--- config.mk ---
export PLATFORM = ihp-sg13g2
export DESIGN_NAME = codificador_bcd_seg
export DESIGN_NICKNAME = d
export VERILOG_FILES = /design/src/rtl/codificador_pkg.sv /design/src/rtl/codificador_seg_lut.sv /design/src/rtl/codificador_bcd_seg.sv
export SDC_FILE = /design/constraint.sdc
export NUM_CORES = 1
export LEC_CHECK = 0
export ABC_CLOCK_PERIOD_IN_PS = 1800
export BUFFER_PORTS_ARGS = -buffer_cell sg13g2_buf_2
export CAP_MARGIN = 25
export CORE_AREA = 18 18 81 84
export DETAILED_ROUTE_END_ITERATION = 6
export DIE_AREA = 0 0 99 102
export HOLD_SLACK_MARGIN = 0.02
export PLACE_DENSITY_LB_ADDON = 0.15
export RECOVER_POWER = 25
export SYNTH_ARGS = -nofsm -noshare
export SYNTH_HDL_FRONTEND = slang
export SYNTH_HIERARCHICAL = 1
export SYNTH_SLANG_ARGS = --single-unit
--- constraint.sdc ---
create_clock -name clk -period 1.8 [get_ports clk]
set_input_delay 0.18 -clock clk [delete_from_list [all_inputs] [get_ports clk]]
set_output_delay 0.18 -clock clk [all_outputs]
set_load 0.01 [all_outputs]
--- src/rtl/codificador_pkg.sv ---
// Shared constants for the BCD-to-7-segment encoder: segment indices and the glyph table.
// Codes 10-15 show hex glyphs when CODIFICADOR_HEX_EN is defined; otherwise they are dark.
package codificador_pkg;

    localparam int unsigned SEG_A = 32'd6;
    localparam int unsigned SEG_B = 32'd5;
    localparam int unsigned SEG_C = 32'd4;
    localparam int unsigned SEG_D = 32'd3;
    localparam int unsigned SEG_E = 32'd2;
    localparam int unsigned SEG_F = 32'd1;
    localparam int unsigned SEG_G = 32'd0;

    localparam logic [6:0] SEG_ALL_ON  = 7'b1111111;
    localparam logic [6:0] SEG_ALL_OFF = 7'b0000000;

    // Glyphs are stored a..g from MSB to LSB, active-high.
    localparam logic [6:0] GLYPH_TABLE [0:15] = '{
        7'b1111110, 7'b0110000, 7'b1101101, 7'b1111001,
        7'b0110011, 7'b1011011, 7'b1011111, 7'b1110000,
        7'b1111111, 7'b1111011,
`ifdef CODIFICADOR_HEX_EN
        7'b1110111, 7'b0011111, 7'b1001110,
        7'b0111101, 7'b1001111, 7'b1000111
`else
        7'b0000000, 7'b0000000, 7'b0000000,
        7'b0000000, 7'b0000000, 7'b0000000
`endif
    };

    localparam logic [3:0] LAST_DEC_CODE = 4'd9;

endpackage

--- src/rtl/codificador_seg_lut.sv ---
// Combinational code-to-glyph lookup returning {valid, seg[6:0]}.
// With CODIFICADOR_HEX_EN defined every code is valid.
module codificador_seg_lut
    import codificador_pkg::*;
(
    input  logic [3:0] code,
    output logic       valid,
    output logic [6:0] seg
);

    // Table lookup and validity of the digit code.
    always_comb begin
        seg = GLYPH_TABLE[code];
`ifdef CODIFICADOR_HEX_EN
        valid = 1'b1;
`else
        valid = (code <= LAST_DEC_CODE);
`endif
    end

endmodule

--- src/rtl/codificador_bcd_seg.sv ---
// Registered BCD-to-7-segment encoder with lamp test, blanking and ripple blanking.
// Optional hex glyphs for codes 10-15 via CODIFICADOR_HEX_EN.
module codificador_bcd_seg
    import codificador_pkg::*;
#(
    parameter bit SEG_ACTIVE_LOW = 1'b0
) (
    input  logic       clk,
    input  logic       rst,
    input  logic       en,
    input  logic [3:0] BCD,
    input  logic       lamp_test,
    input  logic       blank,
    input  logic       rbi,
    output logic [6:0] S,
    output logic       rbo,
    output logic       err
);

    logic       lut_valid_s;
    logic [6:0] lut_seg_s;
    logic [6:0] seg_next_s;
    logic       rbo_next_s;
    logic       zero_s;
    logic [6:0] seg_r;
    logic       rbo_r;
    logic       err_r;

    codificador_seg_lut u_lut (
        .code  (BCD),
        .valid (lut_valid_s),
        .seg   (lut_seg_s)
    );

    assign zero_s = (BCD == 4'd0);

    // Priority mux: lamp test over blank over ripple blank over table decode.
    always_comb begin
        seg_next_s = SEG_ALL_OFF;
        rbo_next_s = 1'b0;
        if (lamp_test) begin
            seg_next_s = SEG_ALL_ON;
        end else if (blank) begin
            seg_next_s = SEG_ALL_OFF;
        end else if (rbi && zero_s) begin
            seg_next_s = SEG_ALL_OFF;
            rbo_next_s = 1'b1;
        end else begin
            seg_next_s = lut_seg_s;
        end
    end

    // Output registers; err tracks code validity independently of the overrides.
    always_ff @(posedge clk or posedge rst) begin
        if (rst) begin
            seg_r <= SEG_ALL_OFF;
            rbo_r <= 1'b0;
            err_r <= 1'b0;
        end else if (en) begin
            seg_r <= seg_next_s;
            rbo_r <= rbo_next_s;
            err_r <= ~lut_valid_s;
        end else begin
            seg_r <= seg_r;
            rbo_r <= rbo_r;
            err_r <= err_r;
        end
    end

    // Polarity is applied after the register so reset shows dark segments either way.
    assign S   = seg_r ^ {7{SEG_ACTIVE_LOW}};
    assign rbo = rbo_r;
    assign err = err_r;

endmodule

Word-level counts from Yosys, hierarchy flattened
Memory sizes are Yosys's and may differ from the RTL's.
Cells that the tools add are included.
{ "classes": {"n_lt_le_gt_ge": 2, "muxes": 8, "bitwise_logic": 2, "n_reduce_logical": 2} }
{ "op_table": {"columns": ["operator", "n"], "rows": [
  ["2-to-1 mux 7 bit", 5],
  ["greater-or-equal comparator 5 bit, second input constant", 1],
  ["NOT 4 -> 5 bit", 1],
  ["<= comparator 4 bit, second input constant", 1],
  ["logical NOT 4 bit", 1],
  ["2-to-1 mux 1 bit", 3],
  ["logical AND 1 bit", 1],
  ["NOT 1 bit", 1]
]} }
{ "word_totals": {"regBits": 9, "mem_bits_ro": 112, "inputBits": 10, "wordCells": 18, "memories": 1} }
{ "memory_table": {"columns": ["name", "depth", "width", "rd", "rd_clocked_by_memory_dff", "write_ports", "line", "rtl"], "rows": [
  ["(name not given)", 16, 7, 1, 0, 0, "codificador_seg_lut.sv:13", "seg = GLYPH_TABLE[code];"]
]} }

Logic depth before layout (Yosys ltp)
Gate-level depths: netlist (run 1).
{ "depth": {"word_depth": 7, "mapped_depth": 5} }

Cells and area by module
Netlist (run 1), hierarchy kept.
{ "by_module_without_submodules": {"columns": ["mod", "n_inst", "cells_each", "area_per_inst_um2", "seq_area_each_um2"], "rows": [
  ["codificador_bcd_seg", 1, 42, 738.5, 440.9],
  ["codificador_seg_lut", 1, 23, 205.0, 0.0]
]} }

Worst setup path after synthesis (run 1)
OpenSTA, ideal clock, no wires.
{ "synth_path": {"path_kind": "input -> register", "startpoint": "in BCD[1]", "endpoint": "reg rbo_r, in the netlist rbo", "setup_time_ns": 0.119, "arrival_ns": 0.652, "required_time_ns": 1.681, "path_slack_ns": 1.029, "cell_stages": 3, "cell_sequence": "nand2b_1 -> nor4_2 -> a21o_1"} }
{ "synth_between": {"elab_chain_len": 5} }
{ "synth_rtl": {"columns": ["element", "line", "rtl"], "rows": [
  ["start, declared", "codificador_bcd_seg.sv:11", "input logic [3:0] BCD,"],
  ["logical NOT 4 bit", "codificador_bcd_seg.sv:35", "assign zero_s = (BCD == 4'd0);"],
  ["logical AND 1 bit", "codificador_bcd_seg.sv:45", "end else if (rbi && zero_s) begin"],
  ["2-to-1 mux 1 bit", "codificador_bcd_seg.sv:45", null],
  ["2-to-1 mux 1 bit", "codificador_bcd_seg.sv:43", "end else if (blank) begin"],
  ["2-to-1 mux 1 bit", "codificador_bcd_seg.sv:41", "if (lamp_test) begin"],
  ["end signal, assigned", "codificador_bcd_seg.sv:61", "rbo_r <= rbo_next_s;"],
  ["end signal, assigned", "codificador_bcd_seg.sv:65", "rbo_r <= rbo_r;"],
  ["end, declared", "codificador_bcd_seg.sv:26", "logic rbo_r;"]
]} }
No other way between the ends.
A chain may end at the register's enable or synchronous reset.

Worst setup path after layout (run 1)
{ "layout_path": {"startpoint": "in BCD[2]", "endpoint": "reg seg_r[0], in the netlist S[0]"} }
{ "layout_between": {"elab_chain_len": 7} }
{ "layout_rtl": {"columns": ["element", "line", "rtl"], "rows": [
  ["NOT 4 -> 5 bit (implied by the code)", "codificador_seg_lut.sv:13", null],
  ["memory read (16 x 7 bit)", null, null],
  ["2-to-1 mux 7 bit (implied by the code) (2 in series)", "codificador_seg_lut.sv:13", null],
  ["named net lut_seg_s[0]", "codificador_bcd_seg.sv:21", "logic [6:0] lut_seg_s;"],
  ["2-to-1 mux 7 bit", "codificador_bcd_seg.sv:45", null],
  ["2-to-1 mux 7 bit", "codificador_bcd_seg.sv:43", null],
  ["2-to-1 mux 7 bit", "codificador_bcd_seg.sv:41", null],
  ["end signal, assigned", "codificador_bcd_seg.sv:60", "seg_r <= seg_next_s;"],
  ["end signal, assigned", "codificador_bcd_seg.sv:64", "seg_r <= seg_r;"],
  ["end, declared", "codificador_bcd_seg.sv:25", "logic [6:0] seg_r;"]
]} }
The timed path passes the listed nets, and every way through them passes these cells. The select of a mux whose other input is x is not followed.

==> results of run 1 <==
## power by group through the flow
stage                     combinational (mW)  clock (mW)  sequential (mW)
final                                 0.0664      0.0775            0.293
after floorplan                       0.0298           0            0.300
after CTS                             0.0683      0.0811            0.294
after global routing                  0.0776      0.0902            0.295
after detailed placement              0.0682           0            0.297
after global placement                0.0691           0            0.297
## synthesized netlist by cell type, types with 2 or more instances
cell type / number / area share
a21oi_1: 10 / 0.096
and2_1: 3 / 0.029
dfrbpq_1: 9 / 0.47
inv_1: 3 / 0.017
nand2_1: 7 / 0.054
nand2b_1: 2 / 0.019
nor2_1: 5 / 0.038
nor2b_1: 5 / 0.048
o21ai_1: 12 / 0.12
## state kept, by name (all words and copies together), names as in the netlist
register and flops:
S 7, err 1, rbo 1
## layer usage
| layer | track usage | vias up | share of wire |
|---|---|---|---|
| Metal1 | - | 276 | - |
| Metal2 | 0.0729 | 208 | 0.53 |
| Metal3 | 0.0461 | 0 | 0.47 |
| Metal4 | 0 | 0 | 0 |
| Metal5 | 0 | - | 0 |
## worst max-delay path, cell delays in order
cell	delay (ps)
buf_2	60
buf_1	130
o21ai_1	200
nand2_2	80
nor2_1	80
nand2_1	60
o21ai_1	90
## final timing paths
| kind | to |
|---|---|
| setup reg to reg | rbo |
| setup / recovery | S[0] |
| hold / removal | err |
| max in group asynchronous | err |
| hold reg to reg | err |
| min in group asynchronous | S[1] |
## cell families after synthesis
group / after synthesis / share of synthesized area
compound gates: 24 / 0.237
buf+inv: 4 / 0.0250
flops: 9 / 0.467
simple gates: 28 / 0.271
## cell type report
cell class	count	area, um^2	area share
repair buffers	21	185	0.160
flip-flops and latches	9	441	0.382
inverters	3	16.3	0.0142
clock inverters	1	5.44	0.00472
clock buffers	3	27.2	0.0236
multi-input cells	52	479	0.415
==> results.cfg, run 1 <==
[status]
outcome = completed

[final_layout]
layout-drive-gt1-share = 0.281
stdcell_count = 89
final_common_cell = buf_2
nets = 100
final_area_um2 = 1150
syn2layout_area_growth_pct = 22.3
nFillCells = 288
layout_common_cells = buf_2 (21), o21ai_1 (12), a21oi_1 (10)
fin_util = 0.288
n_antenna_cell = 0

[worst_setup_path]
r2r_cells = 2
cp-start-kind = input pin
worstReg2RegStart = rbo
critPathCaptureType = flop
critPathLaunch = BCD[2]
cp_max_fo = 8
rrSetupSlack_ps = 1320
path_class = in2reg
critPathRequiredTime_ps = 1830
worstPathArrival_ps = 890

[timing]
tns_ps = 0
finalSetupViolCount = 0
worst_slack_ps = 945
holdWs_ps = 205
period_needed_ps = 855
grt_setup_unrepaired = no
fanout_violations = 0
post-route-period-util = 0.475
finalHoldViolations = 0
fin_skew_ps = 0
drv_slew = 0
fmax_mhz = 1170
maxSlewHeadroom = 0.855
tightest_slew_ps = 365

[hold_path]
holdCritStartpoint = en
worstHoldPathCells = 2
min_path_type = in2reg

[place]
pre_cts_slack_ps = 768
hpwl_um = 1570
dpl_cell_area_um2 = 1120
post-place-cells = 85
io_buffers = 18
gp_congestion = 0.487

[die]
initial_utilization = 0.235
die-height_um = 102
core_area_um2 = 4010
taps = 0
dieArea_um2 = 10100
row_count = 17
die_w_um = 99
boundaryPins = 19

[route]
wl_metal3_um = 882
wl_um = 1880
vias = 484
drt-pass1-iter-count = 3
wl_metal4_um = 0
antenna_left = 0
wl_per_cell_um = 21.2
vias_per_cell = 5.44
drc = 0
first_iter_violations = 19
wl_metal2_um = 1000

[clock_network]
clockBufferDepth = 2
cts_root_buf = buf_2
cts_setup_buffers = 0
ctsHoldBuffers = 0
cts_made_buffers = 3
ctsResizeCount = 0
cts.sinks = 9
cts_tree = built
cts.htree.levels = 1
cts.clk_slew.worst_paths_ps = 50
clk_latency_ps = 160

[power]
p_total_mw = 0.437
p_switching_mw = 0.0842
p_comb_frac = 0.152
max-vdd-ir-drop_v = 0.000688
p_int_mw = 0.353
p_seq_frac = 0.671
clockPowerShare = 0.177
power.leakage_nw = 181
swShare = 0.193
powerDensity_nw_per_um2 = 379

[global_route]
grt_max_degree = 9
grt_pass1_vias = 540
antenna_found_initial = 0
grt_overflow_total = 0
grtUsageTotal = 0.0291
grt_pass1_wl_um = 3190

[logic_synthesis]
synth.avg_cell_area_um2 = 14.5
yosysUniqueCellTypes = 18
synth_warnings = 4
synthCells = 65
netlist_area_um2 = 943
synthFlopType = dfrbpq_1
syn_nets = 75
synth-seq-cells = 9
ys_seq_area_frac = 0.467

[flow_run]
drv_cap = 0
Power figures use the tool's default switching activity.
==> run 2, diff against run 1 <==
- ABC_AREA: not set -> 1
- ABC_CLOCK_PERIOD_IN_PS: 1800 -> 860
- clock period: 1.8 -> 0.86 ns (I/O delays scaled with it)
==> run 2 against run 1 <==
Area after synthesis grew 7.3%. Cell count grew 9.0%. Clock power grew 120%. Clock skew is the same. Synthesized cell count grew 14%. Setup slack lost 750 ps. Critical path depth is the same. Largest cell class unchanged. Global-route usage grew 0.31 points. Highest routed layer unchanged.
==> results.cfg, run 2 <==
[route]
drc = 0
wl_um = 2050
vias_per_cell = 5.15
wl_per_cell_um = 21.1
first_iter_violations = 35
antenna_left = 0
vias = 500
drt-pass1-iter-count = 2

[power]
swShare = 0.203
powerDensity_nw_per_um2 = 762
p_comb_frac = 0.164
p_seq_frac = 0.651
power.leakage_nw = 177
clockPowerShare = 0.185
p_switching_mw = 0.187
p_int_mw = 0.732
p_total_mw = 0.919
max-vdd-ir-drop_v = 0.00189

[die]
boundaryPins = 19
dieArea_um2 = 10100
core_area_um2 = 4010
taps = 0
initial_utilization = 0.252
die_w_um = 99
row_count = 17
die-height_um = 102

[logic_synthesis]
yosysUniqueCellTypes = 18
synth.area.top_cells = dfrbpq_1 (44%), a21oi_1 (11%), nor2_1 (8.6%)
netlist_area_um2 = 1010
ys_seq_area_frac = 0.435
synth_warnings = 4
synth-seq-cells = 9
synth.avg_cell_area_um2 = 13.7
synth_commonest_cells = a21oi_1 (12), nor2_1 (12), dfrbpq_1 (9), nand2_1 (9), nor2b_1 (7)
netlist.area_leader.share = 0.435
synthFlopType = dfrbpq_1
syn_nets = 84
yosysTopAreaCell = dfrbpq_1
synthCells = 74

[timing]
tns_ps = 0
drv_slew = 0
post-route-period-util = 0.769
fmax_mhz = 1510
maxSlewHeadroom = 0.915
worst_slack_ps = 199
finalSetupViolCount = 0
finalHoldViolations = 0
grt_setup_unrepaired = no
tightest_slew_ps = 213
fanout_violations = 0
fin_skew_ps = 0
period_needed_ps = 661

[place]
gp_congestion = 0.487
io_buffers = 18
pre_cts_slack_ps = 38.6
hpwl_um = 1610

[global_route]
grt_pass1_wl_um = 3480
grtUsageTotal = 0.0322
antenna_found_initial = 0
grt_pass1_vias = 572
grt_max_degree = 9
grt_overflow_total = 0

[hold_path]
min_path_type = in2reg
worstHoldPathCells = 3

[worst_setup_path]
cp-start-kind = input pin
r2r_cells = 2
path_class = in2reg
cp_max_fo = 6
critPathRequiredTime_ps = 900
worstPathArrival_ps = 700
critPathCaptureType = flop

[final_layout]
largest_reg_flops = 7
layout-drive-gt1-share = 0.351
n_antenna_cell = 0
nets = 108
final_common_cell = buf_2
nFillCells = 292
syn2layout_area_growth_pct = 19.2
layout_common_cells = buf_2 (21), nor2_1 (12), a21oi_1 (12)

[clock_network]
cts_made_buffers = 3
cts.sinks = 9
ctsHoldBuffers = 0
cts_tree = built
ctsResizeCount = 0
cts.htree.levels = 1
cts.clk_slew.worst_paths_ps = 60
clockBufferDepth = 2
cts_setup_buffers = 0
clk_latency_ps = 160
cts_root_buf = buf_2

[flow_run]
drv_cap = 0

[status]
outcome = completed
==> run 2: cell families (layout without fill, tap and decap cells) <==
group / after synthesis / count (layout) / share of synthesized area
simple gates: 40 / 40 / 0.344
buf+inv: 9 / 32 / 0.0663
flops: 9 / 9 / 0.435
compound gates: 15 / 15 / 0.140
xor+xnor: 1 / 1 / 0.0143
==> run 2: path summary, 6_finish.rpt <==
| check | from | end | slack, ps |
|---|---|---|---|
| worst max-delay path | BCD[1] | S[6] | 200 |
| worst min-delay path | en | S[2] | 120 |
| worst max register to register | S[4] | S[4] | 420 |
| worst min register to register | rbo | rbo | 290 |
| max in group asynchronous | rst | rbo | 410 |
| min in group asynchronous | rst | S[4] | 160 |
==> run 2: power by group through the flow <==
stage          clock (mW)  sequential, mW  combinational (mW)
3_5_place_dp            0           0.607               0.154
2_1_floorplan           0           0.613              0.0789
3_3_place_gp            0           0.605               0.154
6_report            0.170           0.598               0.151
4_1_cts             0.174           0.599               0.155
5_1_grt             0.196           0.600               0.172
==> run 2: stage by stage <==
stage | hold WS (ps) | utilization | cell area [um^2] | cells
6_report | 121 | 0.301 | 1210 | 97
5_1_grt | 131 | 0.301 | 1210 | 97
4_1_cts | 124 | 0.301 | 1210 | 97
3_5_place_dp | 282 | 0.293 | 1180 | 93
3_3_place_gp | 279 | 0.293 | 1180 | 93
2_1_floorplan | 218 | - | 1010 | 74
==> run 2: area by class of cell <==
class	count	area [um^2]	share of cell area
multi-input combinational	56	504	0.418
sequential	9	441	0.365
timing repair buffer	21	185	0.153
inverter	7	43.5	0.0361
clock buffer	3	27.2	0.0226
clock inverter	1	5.44	0.00451
==> run 2: critical path, cell delays in order <==
cell and delay, ps:
buf_2 90, nor2_2 70, nor2_2 90, xor2_1 130, nor2b_1 110, nand2_1 60
a21oi_1 70
==> run 2: metal layers <==
layer / wire [um] / part of all wire / GRT usage / vias to the layer above
Metal5: 0 / 0 / 0 / -
Metal4: 0 / 0 / 0 / 0
Metal3: 963 / 0.47 / 0.0528 / 0
Metal2: 1090 / 0.53 / 0.0785 / 216
Metal1: - / - / - / 284
==> run 3, diff against run 2 <==
- ABC_CLOCK_PERIOD_IN_PS: 860 -> 800
- clock period: 0.86 -> 0.8 ns (I/O delays scaled with it)
==> run 3 against run 2 <==
Via count is 3.6% higher. Global-route usage is 0.22 points lower. Non-clock buffer count is 1 higher. Utilization is 0.23 points higher. Die area stayed put. Hold slack worse by 12 ps. Flip-flop and latch count stayed put. Clock power is 8% higher. First-iteration DRC count is 26% higher.
==> results.cfg, run 3 (synthesis gave the netlist of run 2 again) <==
[worst_setup_path]
cp_slowest_cell = nor2b_1
slowest_delay_ps = 100
critPathCaptureType = flop
path_class = in2reg
cp_max_fo = 6
critPathRequiredTime_ps = 850
worstPathArrival_ps = 680
cp-start-kind = input pin
crit_chain = buf_2 > nand2_1 > nand2_2 > nor2_1 > nor2_1 > nor2b_2 > nor2b_1 > nand2_1 > a21oi_1

[clock_network]
cts.clk_slew.worst_paths_ps = 60
ctsHoldBuffers = 0
clockBufferDepth = 2
cts.sinks = 9
cts.htree.levels = 1
clk_latency_ps = 160
ctsResizeCount = 0
cts_made_buffers = 3
cts_tree = built
cts_setup_buffers = 0
cts_root_buf = buf_2

[global_route]
grt_max_degree = 9
grtUsageTotal = 0.0300
antenna_found_initial = 0
grt_pass1_wl_um = 3280
grt_overflow_total = 0
grt_pass1_vias = 571

[die]
initial_utilization = 0.252
taps = 0
core_area_um2 = 4010
die-height_um = 102
boundaryPins = 19
die_w_um = 99
dieArea_um2 = 10100
row_count = 17

[route]
antenna_left = 0
wl_metal2_um = 1030
drc = 0
first_iter_violations = 44
vias_per_cell = 5.29
wl_um = 1950
vias = 518
wl_per_cell_um = 19.9
drt-pass1-iter-count = 4
wl_metal3_um = 901
wl_metal4_um = 19

[timing]
fin_skew_ps = 0
drv_slew = 0
finalSetupViolCount = 0
fmax_mhz = 1570
period_needed_ps = 639
worst_slack_ps = 161
tightest_slew_ps = 217
maxSlewHeadroom = 0.913
grt_setup_unrepaired = no
finalHoldViolations = 0
post-route-period-util = 0.798
fanout_violations = 0

[final_layout]
layout-drive-gt1-share = 0.357
largest_reg_flops = 7
multi_input_area_um2 = 504
nFillCells = 290
nets = 109
final_common_cell = buf_2
syn2layout_area_growth_pct = 20.1
n_antenna_cell = 0
fin_util = 0.303
layout_common_cells = buf_2 (22), nor2_1 (12), a21oi_1 (12)
seq_area_um2 = 441

[status]
outcome = completed

[place]
io_buffers = 18
hpwl_um = 1540
gp_congestion = 0.481
pre_cts_slack_ps = -4.34

[flow_run]
drv_cap = 0

[power]
max-vdd-ir-drop_v = 0.00139
powerDensity_nw_per_um2 = 813
power.leakage_nw = 176

[hold_path]
min_path_type = in2reg
==> run 3: per-layer routing <==
metal,global-route usage,vias up,share of wire
Metal1,-,286,-
Metal2,0.0762,224,0.53
Metal3,0.0468,8,0.46
Metal4,0,0,0.0097
Metal5,0,-,0
==> run 3: path summary, 6_finish.rpt <==
check	start	slack, ps	endpoint	depth (start not counted)
max	BCD[1]	160	S[3]	9
max in group asynchronous	rst	370	S[0]	3
min	en	110	S[2]	3
max reg2reg	err	380	err	2
min reg2reg	rbo	300	rbo	2
min in group asynchronous	rst	150	S[4]	2
==> run 3: final cells by class <==
class / instances / share of cell area
Clock inverter: 1 / 0.00448
Sequential cell: 9 / 0.363
Clock buffer: 3 / 0.0224
Multi-Input combinational cell: 56 / 0.415
Inverter: 7 / 0.0358
Timing Repair Buffer: 22 / 0.160
==> run 3: power by group <==
| part | total, mW | switching [mW] | internal (mW) |
|---|---|---|---|
| clock | 0.184 | 0.106 | 0.0784 |
| combinational | 0.162 | 0.0836 | 0.0786 |
| sequential | 0.642 | 0.0112 | 0.631 |
| total | 0.989 | 0.201 | 0.788 |
==> run 3: through the flow <==
stage	setup TNS, ps	instance area [um^2]	hold WS (ps)	instances	power (mW)
2_1_floorplan	0	1010	212	74	0.743
3_3_place_gp	-12.2	1180	280	94	0.818
3_5_place_dp	-4.34	1180	282	94	0.818
4_1_cts	0	1220	112	98	0.999
5_1_grt	0	1220	115	98	1.04
6_report	0	1220	109	98	0.989
==> run 3: critical path, delay by kind of cell <==
kind                   cells  cell delay [ps]
AND/OR/NAND/NOR            7              440
buffers and inverters      1               90
AO/OA/AOI/OAI              1               60
